===== config.mk =====
export PLATFORM = asap7
export DESIGN_NAME = qsfp_multipage_poller
export DESIGN_NICKNAME = d
export VERILOG_FILES = /design/src/rtl/qsfp_multipage_poller.sv
export SDC_FILE = /design/constraint.sdc
export NUM_CORES = 1
export LEC_CHECK = 0
export ABC_AREA = 1
export ABC_CLOCK_PERIOD_IN_PS = 555
export BUFFER_PORTS_ARGS = -buffer_cell BUFx2_ASAP7_75t_R
export CORE_MARGIN = 1.5
export CORE_UTILIZATION = 40
export CORNER = WC
export CTS_CLUSTER_DIAMETER = 8
export DETAILED_ROUTE_END_ITERATION = 16
export GPL_TIMING_DRIVEN = 0
export REMOVE_ABC_BUFFERS = 1
export SYNTH_ARGS = -nofsm -noshare
export SYNTH_HDL_FRONTEND = slang
export SYNTH_SLANG_ARGS = --single-unit

===== constraint.sdc =====
# times in ps, capacitances in fF
create_clock -name clk -period 555 [get_ports clk]
set_input_delay 83.25 -clock clk [delete_from_list [all_inputs] [get_ports clk]]
set_output_delay 83.25 -clock clk [all_outputs]
set_load 0.5 [all_outputs]

===== src/rtl/qsfp_multipage_poller.sv =====
// Sweeps a page table over the I2C master TFR stream and mirrors each read byte into a
// shadow RAM at {page_idx, byte}; pauses into a host command bypass when poll_en drops.
module qsfp_multipage_poller #(
  parameter logic [6:0]             DEV_ADDR   = 7'h50,
  parameter int                     NUM_PAGES  = 5,
  parameter logic [NUM_PAGES*8-1:0] PAGE_LIST  = {8'h21, 8'h20, 8'h03, 8'h02, 8'h00},
  parameter int                     PIDX_W     = 3,
  parameter int                     RX_TIMEOUT = 4096
) (
  input  logic              clk,
  input  logic              reset,
  input  logic              poll_en,
  input  logic [31:0]       delay_cycles,
  output logic [9:0]        cmd_data,
  output logic              cmd_valid,
  input  logic              cmd_ready,
  input  logic [7:0]        rx_data,
  input  logic              rx_valid,
  output logic              rx_ready,
  input  logic [9:0]        csr_cmd_data,
  input  logic              csr_cmd_valid,
  output logic              csr_cmd_ready,
  output logic              shd_wren,
  output logic [PIDX_W+7:0] shd_addr,
  output logic [7:0]        shd_wdata,
  output logic              fsm_paused,
  output logic              sweep_done,
  output logic [15:0]       sweep_count,
  output logic              err_timeout
);

  localparam int TO_W = $clog2(RX_TIMEOUT + 1);
  localparam logic [PIDX_W-1:0] LAST_PIDX = PIDX_W'(NUM_PAGES - 1);

  typedef enum logic [3:0] {
    IDLE, PG_CTRL, PG_REG, PG_SEL, DELAY, AD_CTRL, AD_REG,
    RD_CTRL, RD_CMD, RD_WAIT, TO_STOP, NEXT, PAUSED
  } state_t;

  state_t            state, state_nxt, ret, ret_nxt;
  logic [PIDX_W-1:0] pidx, pidx_nxt;
  logic [8:0]        byte_cnt, byte_nxt;
  logic [31:0]       dly, dly_nxt;
  logic [TO_W-1:0]   to_cnt;
  logic [9:0]        cmd_data_r;
  logic              cmd_valid_r;
  logic              poll_q;
  logic              done_nxt, err_set, hs, paused;

  function automatic logic is_send(state_t s);
    return (s == PG_CTRL) || (s == PG_REG) || (s == PG_SEL) || (s == AD_CTRL) ||
           (s == AD_REG) || (s == RD_CTRL) || (s == RD_CMD) || (s == TO_STOP);
  endfunction

  // Word for the command issued in state s, evaluated with the page/byte it will use.
  function automatic logic [9:0] cmd_word(state_t s, logic [PIDX_W-1:0] p, logic [8:0] b);
    logic [9:0] w;
    w = 10'h000;
    case (s)
      PG_CTRL, AD_CTRL: w = {2'b10, DEV_ADDR, 1'b0};
      PG_REG:           w = 10'h07F;
      PG_SEL:           w = {2'b01, PAGE_LIST[{p, 3'b000} +: 8]};
      AD_REG:           w = {2'b00, (p == '0) ? 8'h00 : 8'h80};
      RD_CTRL:          w = {2'b10, DEV_ADDR, 1'b1};
      RD_CMD:           w = (b == 9'd255) ? 10'h100 : 10'h000;
      TO_STOP:          w = 10'h100;
      default:          w = 10'h000;
    endcase
    return w;
  endfunction

  assign paused        = (state == PAUSED);
  assign fsm_paused    = paused;
  assign hs            = cmd_valid_r & cmd_ready;
  assign cmd_valid     = paused ? csr_cmd_valid : cmd_valid_r;
  assign cmd_data      = paused ? csr_cmd_data : cmd_data_r;
  assign csr_cmd_ready = paused & cmd_ready;
  assign rx_ready      = (state == RD_WAIT);

  always_comb begin
    state_nxt = state;
    ret_nxt   = ret;
    pidx_nxt  = pidx;
    byte_nxt  = byte_cnt;
    dly_nxt   = dly;
    done_nxt  = 1'b0;
    err_set   = 1'b0;
    case (state)
      IDLE:    state_nxt = poll_en ? PG_CTRL : PAUSED;
      PG_CTRL: if (hs) state_nxt = PG_REG;
      PG_REG:  if (hs) state_nxt = PG_SEL;
      PG_SEL: if (hs) begin
        state_nxt = DELAY;
        dly_nxt   = delay_cycles;
        ret_nxt   = AD_CTRL;
      end
      DELAY: begin
        if (dly == 32'd0) state_nxt = ret;
        else              dly_nxt   = dly - 32'd1;
      end
      AD_CTRL: begin
        byte_nxt = (pidx == '0) ? 9'd0 : 9'd128;
        if (hs) state_nxt = AD_REG;
      end
      AD_REG:  if (hs) state_nxt = RD_CTRL;
      RD_CTRL: if (hs) state_nxt = RD_CMD;
      RD_CMD:  if (hs) state_nxt = RD_WAIT;
      // A byte arriving on the timeout cycle still counts.
      RD_WAIT: begin
        if (rx_valid) begin
          if (byte_cnt == 9'd255) begin
            state_nxt = NEXT;
          end else begin
            byte_nxt  = byte_cnt + 9'd1;
            state_nxt = RD_CMD;
          end
        end else if (to_cnt == TO_W'(RX_TIMEOUT - 1)) begin
          err_set   = 1'b1;
          state_nxt = TO_STOP;
        end
      end
      TO_STOP: if (hs) begin
        state_nxt = DELAY;
        dly_nxt   = delay_cycles;
        ret_nxt   = PG_CTRL;
      end
      NEXT: begin
        if (pidx == LAST_PIDX) begin
          pidx_nxt = '0;
          done_nxt = 1'b1;
        end else begin
          pidx_nxt = pidx + 1'b1;
        end
        if (!poll_en) begin
          state_nxt = PAUSED;
        end else begin
          state_nxt = DELAY;
          dly_nxt   = delay_cycles;
          ret_nxt   = PG_CTRL;
        end
      end
      // Only reachable with poll_en low, so a level test here is a rising edge.
      PAUSED: if (poll_en && !csr_cmd_valid) begin
        pidx_nxt  = '0;
        state_nxt = PG_CTRL;
      end
      default: state_nxt = IDLE;
    endcase
  end

  always_ff @(posedge clk or posedge reset) begin
    if (reset) begin
      state       <= IDLE;
      ret         <= IDLE;
      pidx        <= '0;
      byte_cnt    <= '0;
      dly         <= '0;
      to_cnt      <= '0;
      cmd_valid_r <= 1'b0;
      cmd_data_r  <= '0;
      shd_wren    <= 1'b0;
      shd_addr    <= '0;
      shd_wdata   <= '0;
      sweep_done  <= 1'b0;
      sweep_count <= '0;
      err_timeout <= 1'b0;
      poll_q      <= 1'b0;
    end else begin
      state      <= state_nxt;
      ret        <= ret_nxt;
      pidx       <= pidx_nxt;
      byte_cnt   <= byte_nxt;
      dly        <= dly_nxt;
      to_cnt     <= (state == RD_WAIT) ? to_cnt + 1'b1 : '0;
      poll_q     <= poll_en;
      sweep_done <= done_nxt;
      if (done_nxt) sweep_count <= sweep_count + 16'd1;
      if (err_set)                   err_timeout <= 1'b1;
      else if (poll_en && !poll_q)   err_timeout <= 1'b0;
      // Next command is staged in the same cycle the previous one is accepted.
      if (!cmd_valid_r || cmd_ready) begin
        cmd_valid_r <= is_send(state_nxt);
        cmd_data_r  <= is_send(state_nxt) ? cmd_word(state_nxt, pidx_nxt, byte_nxt) : 10'h000;
      end
      shd_wren <= (state == RD_WAIT) && rx_valid;
      if ((state == RD_WAIT) && rx_valid) begin
        shd_addr  <= {pidx, byte_cnt[7:0]};
        shd_wdata <= rx_data;
      end
    end
  end

endmodule


== Word level (Yosys, flattened, before mapping) ==
Cells that the tools add are included.
Storage, ports and cells
  output and inout bits: 52
  logic and storage cells: 121
  input bits: 56
  register bits: 115
Operators by class
  bitwise operators: 2
  eq/ne operators: 29
  mux-type cells: 44
  add/sub/neg operators: 5
  reduce and logical (&&, ||, !) cells: 25
  shift-type cells: 1
Operators by type and width (number)
  32-bit two-way mux: 3
  32-bit case mux with 3 select lines: 1
  10-bit case mux with 7 select lines: 1
  4-bit two-way mux: 16
  4-bit case mux with 12 select lines: 1
  40-bit by 7-bit variable part select with 8-bit output, first input constant: 1
  32-bit zero test: 1
  32-bit by 1-bit subtractor with 32-bit output, second input constant: 1
  4-bit by 3-bit == test with 1-bit output, second input constant: 7
  4-bit == test, second input constant: 7
  9-bit two-way mux: 3
  10-bit two-way mux: 2
  9-bit by 8-bit == test with 1-bit output, second input constant: 2
  9-bit case mux with 2 select lines: 1
  16-bit by 1-bit adder with 16-bit output, second input constant: 1
  4-bit by 2-bit == test with 1-bit output, second input constant: 4
  8-bit two-way mux: 2
  13-bit by 1-bit adder with 13-bit output, second input constant: 1
  13-bit by 12-bit == test with 1-bit output, second input constant: 1
  13-bit two-way mux: 1
  4-bit case mux with 3 select lines: 1
  9-bit by 1-bit adder with 9-bit output, second input constant: 1
  4-bit by 1-bit == test with 1-bit output, second input constant: 2
  1-bit logical OR: 8
  17 further kinds: 37

== Longest topological paths before layout ==
Gate-level depths: netlist of run 1.
  depth in word-level cells: 13
  gate-level depth with buffers: 14
  mapped depth without buffers: 13

== Worst setup path before layout of run 1 ==
OpenSTA, ideal clock, no wires.
  path type: flip-flop to flip-flop
  from: register dly[0]
  to: register dly[27]
  buffers on the path: 1
  data required time: 514.7 ps
  stages on the path, launching flop included: 14
  arrival: 501.0 ps
  period minus slack after synthesis: 541.3 ps
  slack: 13.7 ps
  library setup time: 40.3 ps
  path through: DFFASRHQNx1 -> NAND2x2 -> NOR2x2 -> NAND2x2 -> NOR2x2 -> NAND2x1 -> OAI21x1 -> INVx4 -> NOR2x2 -> INVx6 -> BUFx12f -> OAI21x1 -> AO21x1 -> OAI21x1
Between the ends
  longest elaborated chain between the ends: 3
  elaborated cells between the ends (all ways): 6
  those cells by class: add/sub: 1; eq/ne: 1; mux: 2; reduce/logical: 2
RTL lines
  start, declared: line 43  | logic [31:0] dly, dly_nxt;
  start signal, assigned: line 173  | dly <= dly_nxt;
  32-bit by 1-bit subtractor with 32-bit output / 32-bit zero test (equally long branches): line 99, 98
  32-bit two-way mux / 2-bit inequality test (equally long branches)
  32-bit case mux with 3 select lines / 4-bit AND reduction (equally long branches)
Parallel ways exist; a longest one is shown, timed or not. The select of a mux whose other input is x is not followed.
A chain may end at the register's enable or synchronous reset.

== Worst setup path in the final report of run 1 ==
  from: register state[1]
  to: register dly[13]
Between the ends
  longest elaborated chain between the ends: 4
  elaborated cells between the ends (all ways): 11
  those cells by class: eq/ne: 7; mux: 1; reduce/logical: 3
RTL lines
  start, declared: line 40  | state_t state, state_nxt, ret, ret_nxt;
  start signal, assigned: line 169  | state <= state_nxt;
  4-bit == test / 4-bit by 2-bit == test with 1-bit output (equally long branches): line 88  | case (state)
  2-bit OR reduction (no source line)
  2-bit by 1-bit inequality test with 1-bit output (no source line) / 3-bit nonzero test (equally long branches)
  4-bit AND reduction (no source line)
Parallel ways exist; a longest one is shown, timed or not.

==> reports/summary.txt, run 1 <==
Status: completed
Setup slack after layout: 12.6 ps
Hpwl dp: 1.53 mm
Share of the yosys chip area belonging to registers: 0.400
Finished Layout Cells: 1,201
Root Buffer: BUFx4
Leading cell types by count after synthesis: NOR2x1 (126), INVx1 (122), DFFASRHQNx1 (110), AO21x1 (92), NAND2x1 (78)
Pwr dens: 7520 nW/µm²
Critical Path Source Type: flip-flop
Share of cells above drive strength 1: 0.293
Critical path peak fanout: 5
Synth warnings: 1
I/O Pins: 108
Via count: 7,527
Post-DRT Antenna Nets: 0
Mapped Area: 104 µm²
Die height: 19.1 µm
Simple-Gate Fraction of Synth Area: 0.291
Die footprint: 366 µm²
Pre-CTS setup slack: -240 ps
Fin. Hold Viols: 0
Number of max-cap violations: 0
Worst setup EP type: flip-flop
ANT cells: 0
Core Region: 256 µm²
Achievable Freq: 1840 MHz
Post-route DRC: 0
Final GP Congestion: 0.532
Clk pin slew, worst setup/hold paths: 51 ps
Layout Nets: 1,134
Rows: 59
Final worst path period share: 0.977
Gate Count Post-Synth: 798
Avg Cell Area, Syn: 0.131 µm²
Largest family of logic cells by synthesized area: simple AND/OR/NAND/NOR gates
Final setup fails: 0
Slew HR: 0.215
Worst-Margin Slew: 251 ps
H-tree levels: 3
IO Port Bufs: 107
Largest buffer count on any clock path: 2
Initial core utilization: 0.407
RSZ-0062 raised after global routing: true
Gr ovfl total: 0
Placed insts: 1,106
Via count of the first global-routing pass: 6,960
Adder-cell share of the synthesized area: 0
Leak pwr: 1290 nW
Hold Startpoint: delay_cycles[24]
Number of DRC markers in iteration 0: 64
Count leader, synth: NOR2x1
WL/cell: 1.79 µm
Synth Flop Type: DFFASRHQNx1
Clk sinks: 110
Share of flip-flops with an asynchronous set or reset: 1.00
Seq cells post-synth: 110
Drt via density: 6.27
Fin Setup TNS: 0 ps
Critical Path AT: 611 ps
Largest net degree at the start of global routing: 38
Fin. max-slew vios: 0
1st-pass router iterations: 3
Layout area overhead: 22.6%
Crit path time final: 542 ps
Reg2Reg Launch Point: state[1]
XOR/XNOR share of the synthesized area: 0.0246
Synth top area cells: DFFASRHQNx1 (40%), NOR2x1 (11%), AO21x1 (7.7%)
Skew-Pair Late Insertion Delay: 102 ps
WS Path Type: flip-flop to flip-flop
Routed WL: 2.15 mm
First-pass GRT wire length: 3.42 mm
Worst vdd ir: 2.90 mV
WP data required: 623 ps
Area share of the largest cell type after synthesis: 0.400
Compound-Gate Fraction of Synth Area: 0.199
CTS tree: built
Unique masters post-synth: 39
Die Wd: 19.1 µm
Worst Hold Class: primary input to flip-flop
Crit path from: state[1]
Post-synth top area cell: DFFASRHQNx1
Number of CTS-inserted buffers: 9
Clk_skew: 9.20 ps
Overall Global Routing Usage: 0.0708
-- timing repair --
item	CTS	global route
hold buffers	2	9
gates cloned	5	0
resized for setup	10	15
setup endpoints to repair	65	53
setup buffers	30	33
hold endpoints to repair	7	9
pin swaps	5	24
-- sequential cells by signal, summed over array words and instances (netlist names), 2 cells and up --
signal,count
pidx,3
state,4
shd_wdata,8
dly,32
sweep_count,16
shd_addr,11
ret,2
cmd_data_r,7
to_cnt,13
byte_cnt,9
-- logic make-up (layout without fill, tap and decap cells) --
logic type | count (synthesis) | after routing
AOI/OAI and AO/OA | 198 | 198
xor gates and xnor gates | 16 | 16
and+or+nand+nor | 311 | 314
DFF | 110 | 110
other | 1 | 110
buffers and inverters | 162 | 335
-- layer usage --
layer	track usage	routed length (µm)
M5	0.0190	72
M4	0.0175	157
M3	0.137	1010
M7	0	0
M2	0.173	907
M6	0	0
-- worst max-delay path, cell delays in order, from the launching register on --
cell	delay, ps
DFFASRHQNx1	125
INVx2	41
NAND2x2	37
NOR2x1	32
OAI21x1	37
AND3x2	63
NOR2x2	37
BUFx6f	39
BUFx2	37
AO21x1	37
OAI22x1	20
-- stage by stage --
step,util,total power [W],hold slack (ps),area [µm²]
finish,0.498,0.000961,5.22,128
global placement,0.458,0.000792,83.4,118
detailed placement,0.462,0.000795,84.0,119
CTS,0.484,0.000933,0.0469,124
global route,0.498,0.00101,0.123,128
floorplan,-,0.000702,64.4,106
-- area by class of cell --
class                           count  area (µm²)
Multi-Input combinational cell    528        54.4
Tie cell                          110        4.81
Inverter                          133        6.30
Clock buffer                       10        1.12
Timing Repair inverter              2       0.160
Clock inverter                      6        1.04
Fill cell                        1435         129
Timing Repair Buffer              184        14.8
Tap cell                          118        3.44
Sequential cell                   110        41.7
-- worst paths after layout --
kind                                  end  slack, ps  depth (start not counted)
setup / recovery                  dly[13]         13                         10
hold / removal                    dly[24]          5                          3
setup reg to reg                  dly[13]         13                         10
hold reg to reg            sweep_count[4]         84                          1
max in group asynchronous         pidx[2]        410                          5
min in group asynchronous         dly[12]         10                          3
-- cell usage in the layout, fill, tap and decap left out, types with 15 or more instances in the layout --
master / n
BUFx2: 167
NOR2x1: 127
INVx1: 117
DFFASRHQNx1: 110
TIEHIx1: 110
AO21x1: 92
NAND2x1: 74
OAI21x1: 36
AOI21x1: 24
AND2x2: 23
AND3x1: 23
OA21x2: 19
XOR2x2: 15
-- power by group --
group,leakage (nW),internal (W),total [W],switching (W)
combinational,1020,0.000257,0.000571,0.000313
clock,29.6,0.0000350,0.000103,0.0000675
sequential,233,0.000235,0.000287,0.0000520
No activity file was read; power rests on OpenSTA's default activity.
==> inputs of run 2 (changes only) <==
- CORE_MARGIN: 1.5 -> default
- CORE_UTILIZATION: 40 -> 45
- PLACE_DENSITY: default -> 0.69
==> reports/summary.txt, run 2 (synthesis results as in run 1) <==
Share of cells above drive strength 1: 0.289
Critical path peak fanout: 7
First-pass GRT wire length: 3.26 mm
Fin. Hold Viols: 0
Clk sinks: 110
ANT cells: 0
Die height: 17.2 µm
CP cell instances: NAND2x2 -> NOR2x2 -> NAND2x2 -> NOR2x2 -> NAND2x1 -> OAI21x1 -> INVx4 -> NOR2x2 -> BUFx6f -> BUFx2 -> AO21x1 -> OAI22x1
Number of DRC markers in iteration 0: 180
Number of CTS-inserted buffers: 9
Multi-input gate area: 54.3 µm²
RSZ-0062 raised after global routing: true
Bufs and invs on worst path: 3
Max reg flops: 32
Top delay family on crit path: simple AND/OR/NAND/NOR gates
Pwr dens: 7490 nW/µm²
Setup slack after layout: 8.89 ps
Routed WL: 2.06 mm
Worst-Margin Slew: 245 ps
Pre-CTS setup slack: -234 ps
IO Port Bufs: 107
Hold depth: 3
Final setup fails: 0
Fillers: 1,281
WS Path Type: flip-flop to flip-flop
FF/Latch Area: 41.7 µm²
Worst Hold Class: primary input to flip-flop
Slew HR: 0.236
Post-route cell area: 127 µm²
WP data required: 622 ps
Critical Path AT: 613 ps
Worst setup EP type: flip-flop
1st-pass router iterations: 3
Top Registers: dly: 32 flops, sweep_count: 16 flops, to_cnt: 13 flops
Fin. max-slew vios: 0
Hpwl dp: 1.43 mm
Number of max-cap violations: 0
Post-route DRC: 0
Die Wd: 17.2 µm
Rows: 56
Core Region: 229 µm²
I/O Pins: 108
Layout Nets: 1,134
Largest Register: dly
Die footprint: 296 µm²
Status: completed
Drt via density: 6.36
Largest buffer count on any clock path: 2
CP most frequent cell: NOR2x2
Wire length on M2: 828 µm
Skew-Pair Late Insertion Delay: 103 ps
Placed cell areas: 118 µm²
WL/cell: 1.72 µm
Via count of the first global-routing pass: 6,890
CP max stage cell: DFFASRHQNx1
Commonest non-fill, non-tap cell in the layout: BUFx2
Via count: 7,596
Initial core utilization: 0.454
Wire length on M4: 163 µm
M3 wire len: 1.01 mm
Layout area overhead: 21.9%
Final worst path period share: 0.984
Root Buffer: BUFx4
H-tree levels: 3
Overall Global Routing Usage: 0.0829
Leak pwr: 1290 nW
Largest net degree at the start of global routing: 38
Final GP Congestion: 0.563
Crit path depth: 12
CTS tree: built
Gr ovfl total: 0
CP max stage delay: 119 ps
Worst vdd ir: 2.46 mV
Clk_skew: 10.1 ps
Commonest non-fill, non-tap cells in the layout: BUFx2 (166), NOR2x1 (128), INVx1 (118)
Critical Path Source Type: flip-flop
Clk pin slew, worst setup/hold paths: 49 ps
Crit path time final: 546 ps
Achievable Freq: 1830 MHz
Post-DRT Antenna Nets: 0
Reg2reg path depth: 12
[run 2: power by group]
group | internal (W) | switching, W | leakage, nW
Sequential | 0.000235 | 0.0000505 | 233
Combinational | 0.000251 | 0.000314 | 1020
Clock | 0.0000353 | 0.0000660 | 30.8
Total | 0.000521 | 0.000430 | 1290
[run 2: what timing repair did]
| item | 4_1_cts | 5_1_grt |
|---|---|---|
| setup buffers | 27 | 38 |
| hold buffers | 2 | 5 |
| cloned | 4 | 3 |
| endpoints found under the hold margin | 5 | 5 |
| endpoints found under the setup margin | 63 | 33 |
| gates resized for setup | 7 | 11 |
| pin swaps | 5 | 17 |
[run 2: path summary, 6_finish.rpt]
check	startpoint	end	slack, ps
min in group asynchronous	reset	dly[12]	13
max in group asynchronous	reset	to_cnt[12]	456
setup / recovery	dly[0]	dly[13]	9
hold reg to reg	sweep_count[4]	sweep_count[4]	83
setup reg to reg	dly[0]	dly[13]	9
hold / removal	delay_cycles[26]	dly[26]	7
[run 2: metal layers]
metal  global-route usage  up-vias  share of wire
M3                  0.161      371           0.49
M5                 0.0231        0          0.027
M2                  0.203     4179           0.40
M1                      -     2980              -
M6                      0        0              0
M4                 0.0196       66          0.079
M7                      0        -              0
[run 2: area by class of cell]
type	instances	area share
Inverter	133	0.0513
Tap cell	112	0.0257
Timing Repair Buffer	182	0.113
Clock inverter	6	0.00516
Clock buffer	10	0.00883
Sequential cell	110	0.328
Timing Repair inverter	4	0.00252
Tie cell	110	0.0379
Multi-Input combinational cell	528	0.427
[run 2: worst register-to-register path, delay by kind of cell (launching register included)]
family                 cells  stage delay (ps)
DFF                        1              119
buffers and inverters      3              108
AOI/OAI and AO/OA          3               93
and+or+nand+nor            6              195
[run 2: through the flow]
stage	total power (W)	hold slack, ps	setup TNS [ps]	instances	utilization
floorplan	0.000702	64.4	-8356	878	-
global placement	0.000787	83.1	-33242	1097	0.511
global route	0.000994	0.175	-7.70	1195	0.554
CTS	0.000924	0.616	0	1149	0.536
finish	0.000952	7.30	0	1195	0.554
detailed placement	0.000792	84.7	-7628	1100	0.516
==> inputs of run 3 (changes only) <==
- CTS_BUF_LIST: default -> BUFx4_ASAP7_75t_R
- MAX_ROUTING_LAYER: default -> M5
==> reports/summary.txt, run 3 (synthesis results as in run 1) <==
Status: completed
Fin. max-slew vios: 0
H-tree levels: 3
Via count: 7,588
Largest buffer count on any clock path: 2
Largest net degree at the start of global routing: 38
Skew-Pair Late Insertion Delay: 103 ps
Share of cells above drive strength 1: 0.293
FF/Latch Area: 41.7 µm²
Crit path time final: 539 ps
Initial core utilization: 0.454
Final hold slack: 6.28 ps
Finished Layout Cells: 1,200
WL/cell: 1.72 µm
Die height: 17.2 µm
Critical Path Source Type: flip-flop
Top delay family on crit path: simple AND/OR/NAND/NOR gates
First-pass GRT wire length: 3.26 mm
Max reg flops: 32
Core Region: 229 µm²
Hpwl dp: 1.43 mm
Pwr dens: 7460 nW/µm²
Root Buffer: BUFx4
Die footprint: 296 µm²
Commonest non-fill, non-tap cells in the layout: BUFx2 (171), NOR2x1 (127), INVx1 (118)
Clk pin slew, worst setup/hold paths: 50 ps
1st-pass router iterations: 3
WP data required: 627 ps
CP max stage cell: DFFASRHQNx1
Post-route DRC: 0
Die Wd: 17.2 µm
Final setup fails: 0
Setup slack after layout: 15.7 ps
Final Total Pwr: 0.000951 W
Drt via density: 6.32
ANT cells: 0
Slew HR: 0.242
CP cell instances: BUFx3 -> NOR2x2 -> INVx1 -> OR3x1 -> AND3x4 -> NOR2x2 -> BUFx6f -> BUFx2 -> NOR2x1 -> NOR2x1 -> AO21x1
Rows: 56
Final GP Congestion: 0.601
Post-DRT Antenna Nets: 0
Top Registers: dly: 32 flops, sweep_count: 16 flops, to_cnt: 13 flops
Largest Register: dly
Number of max-cap violations: 0
Number of DRC markers in iteration 0: 187
Fillers: 1,287
CP max stage delay: 123 ps
Leak pwr: 1290 nW
Pre-CTS setup slack: -234 ps
Worst Hold Class: primary input to flip-flop
Layout area overhead: 22.2%
Overall Global Routing Usage: 0.108
I/O Pins: 108
Fin. Hold Viols: 0
Gr ovfl total: 0
Achievable Freq: 1850 MHz
Layout Nets: 1,139
Worst vdd ir: 2.47 mV
Final worst path period share: 0.972
Critical path peak fanout: 7
WS Path Type: flip-flop to flip-flop
Via count of the first global-routing pass: 6,892
Worst setup EP type: flip-flop
Clk sinks: 110
Worst-Margin Slew: 243 ps
Critical Path AT: 611 ps
Fin Setup TNS: 0 ps
Commonest non-fill, non-tap cell in the layout: BUFx2
Multi-input gate area: 54.4 µm²
Routed WL: 2.06 mm
Placed insts: 1,100
CTS tree: built
Number of CTS-inserted buffers: 9
IO Port Bufs: 107
Clk_skew: 10.0 ps
Bufs and invs on worst path: 4
run 3: cell count changes in the layout (fill, tap and decap cells not counted):
| cell | previous run | this run |
|---|---|---|
| BUFx2 | 166 | 171 |
| BUFx10 | 1 | 0 |
| INVx2 | 10 | 11 |
| NOR2x2 | 13 | 14 |
| NOR2x1 | 128 | 127 |
run 3: worst reg2reg max path: cells and delay by family (launching register included):
kind                   cells  stage delay (ps)
and+or+nand+nor            6              212
DFF                        1              123
AOI/OAI and AO/OA          1               25
buffers and inverters      4              152
run 3: cell type report:
type	instances	area share
tap	112	0.0256
tie	110	0.0378
clock inverter	7	0.00561
clock buffer	9	0.00721
timing repair inverter	4	0.00252
multi-input combinational	528	0.427
timing repair buffer	187	0.116
inverter	133	0.0512
sequential	110	0.327
run 3: final timing paths:
check	startpoint	endpoint	slack, ps	cells past startpoint
max	state[1]	dly[14]	16	11
min	delay_cycles[26]	dly[26]	6	3
max reg2reg	state[1]	dly[14]	16	11
min reg2reg	sweep_count[4]	sweep_count[4]	83	1
max in group asynchronous	reset	cmd_data_r[5]	455	4
min in group asynchronous	reset	dly[12]	13	3
run 3: through the flow:
| step | utilization | instance area, µm² |
|---|---|---|
| after CTS | 0.536 | 123 |
| after global placement | 0.511 | 117 |
| after global routing | 0.555 | 127 |
| final | 0.555 | 127 |
| after detailed placement | 0.516 | 118 |
| after floorplan | - | 106 |
run 3: repair_timing:
action                                  in CTS  in global routing
setup buffers                               27                 42
cloned                                       4                  3
hold endpoints to repair                     5                  6
resized for setup                            7                 12
hold buffers                                 2                  6
pin swaps                                    5                 18
endpoints found under the setup margin      63                 34
run 3: power breakdown:
part | internal [W] | total [W] | switching, W
Sequential | 0.000235 | 0.000285 | 0.0000500
Clock | 0.0000298 | 0.0000958 | 0.0000660
Combinational | 0.000254 | 0.000570 | 0.000315
Total | 0.000518 | 0.000951 | 0.000431
run 3: routing by layer:
metal  GRT usage  share of wire  wire length (µm)
M7             -              0                 0
M6             -              0                 0
M5        0.0269          0.035                72
M4        0.0154          0.067               138
M3         0.159           0.49              1000
M2         0.207           0.41               849
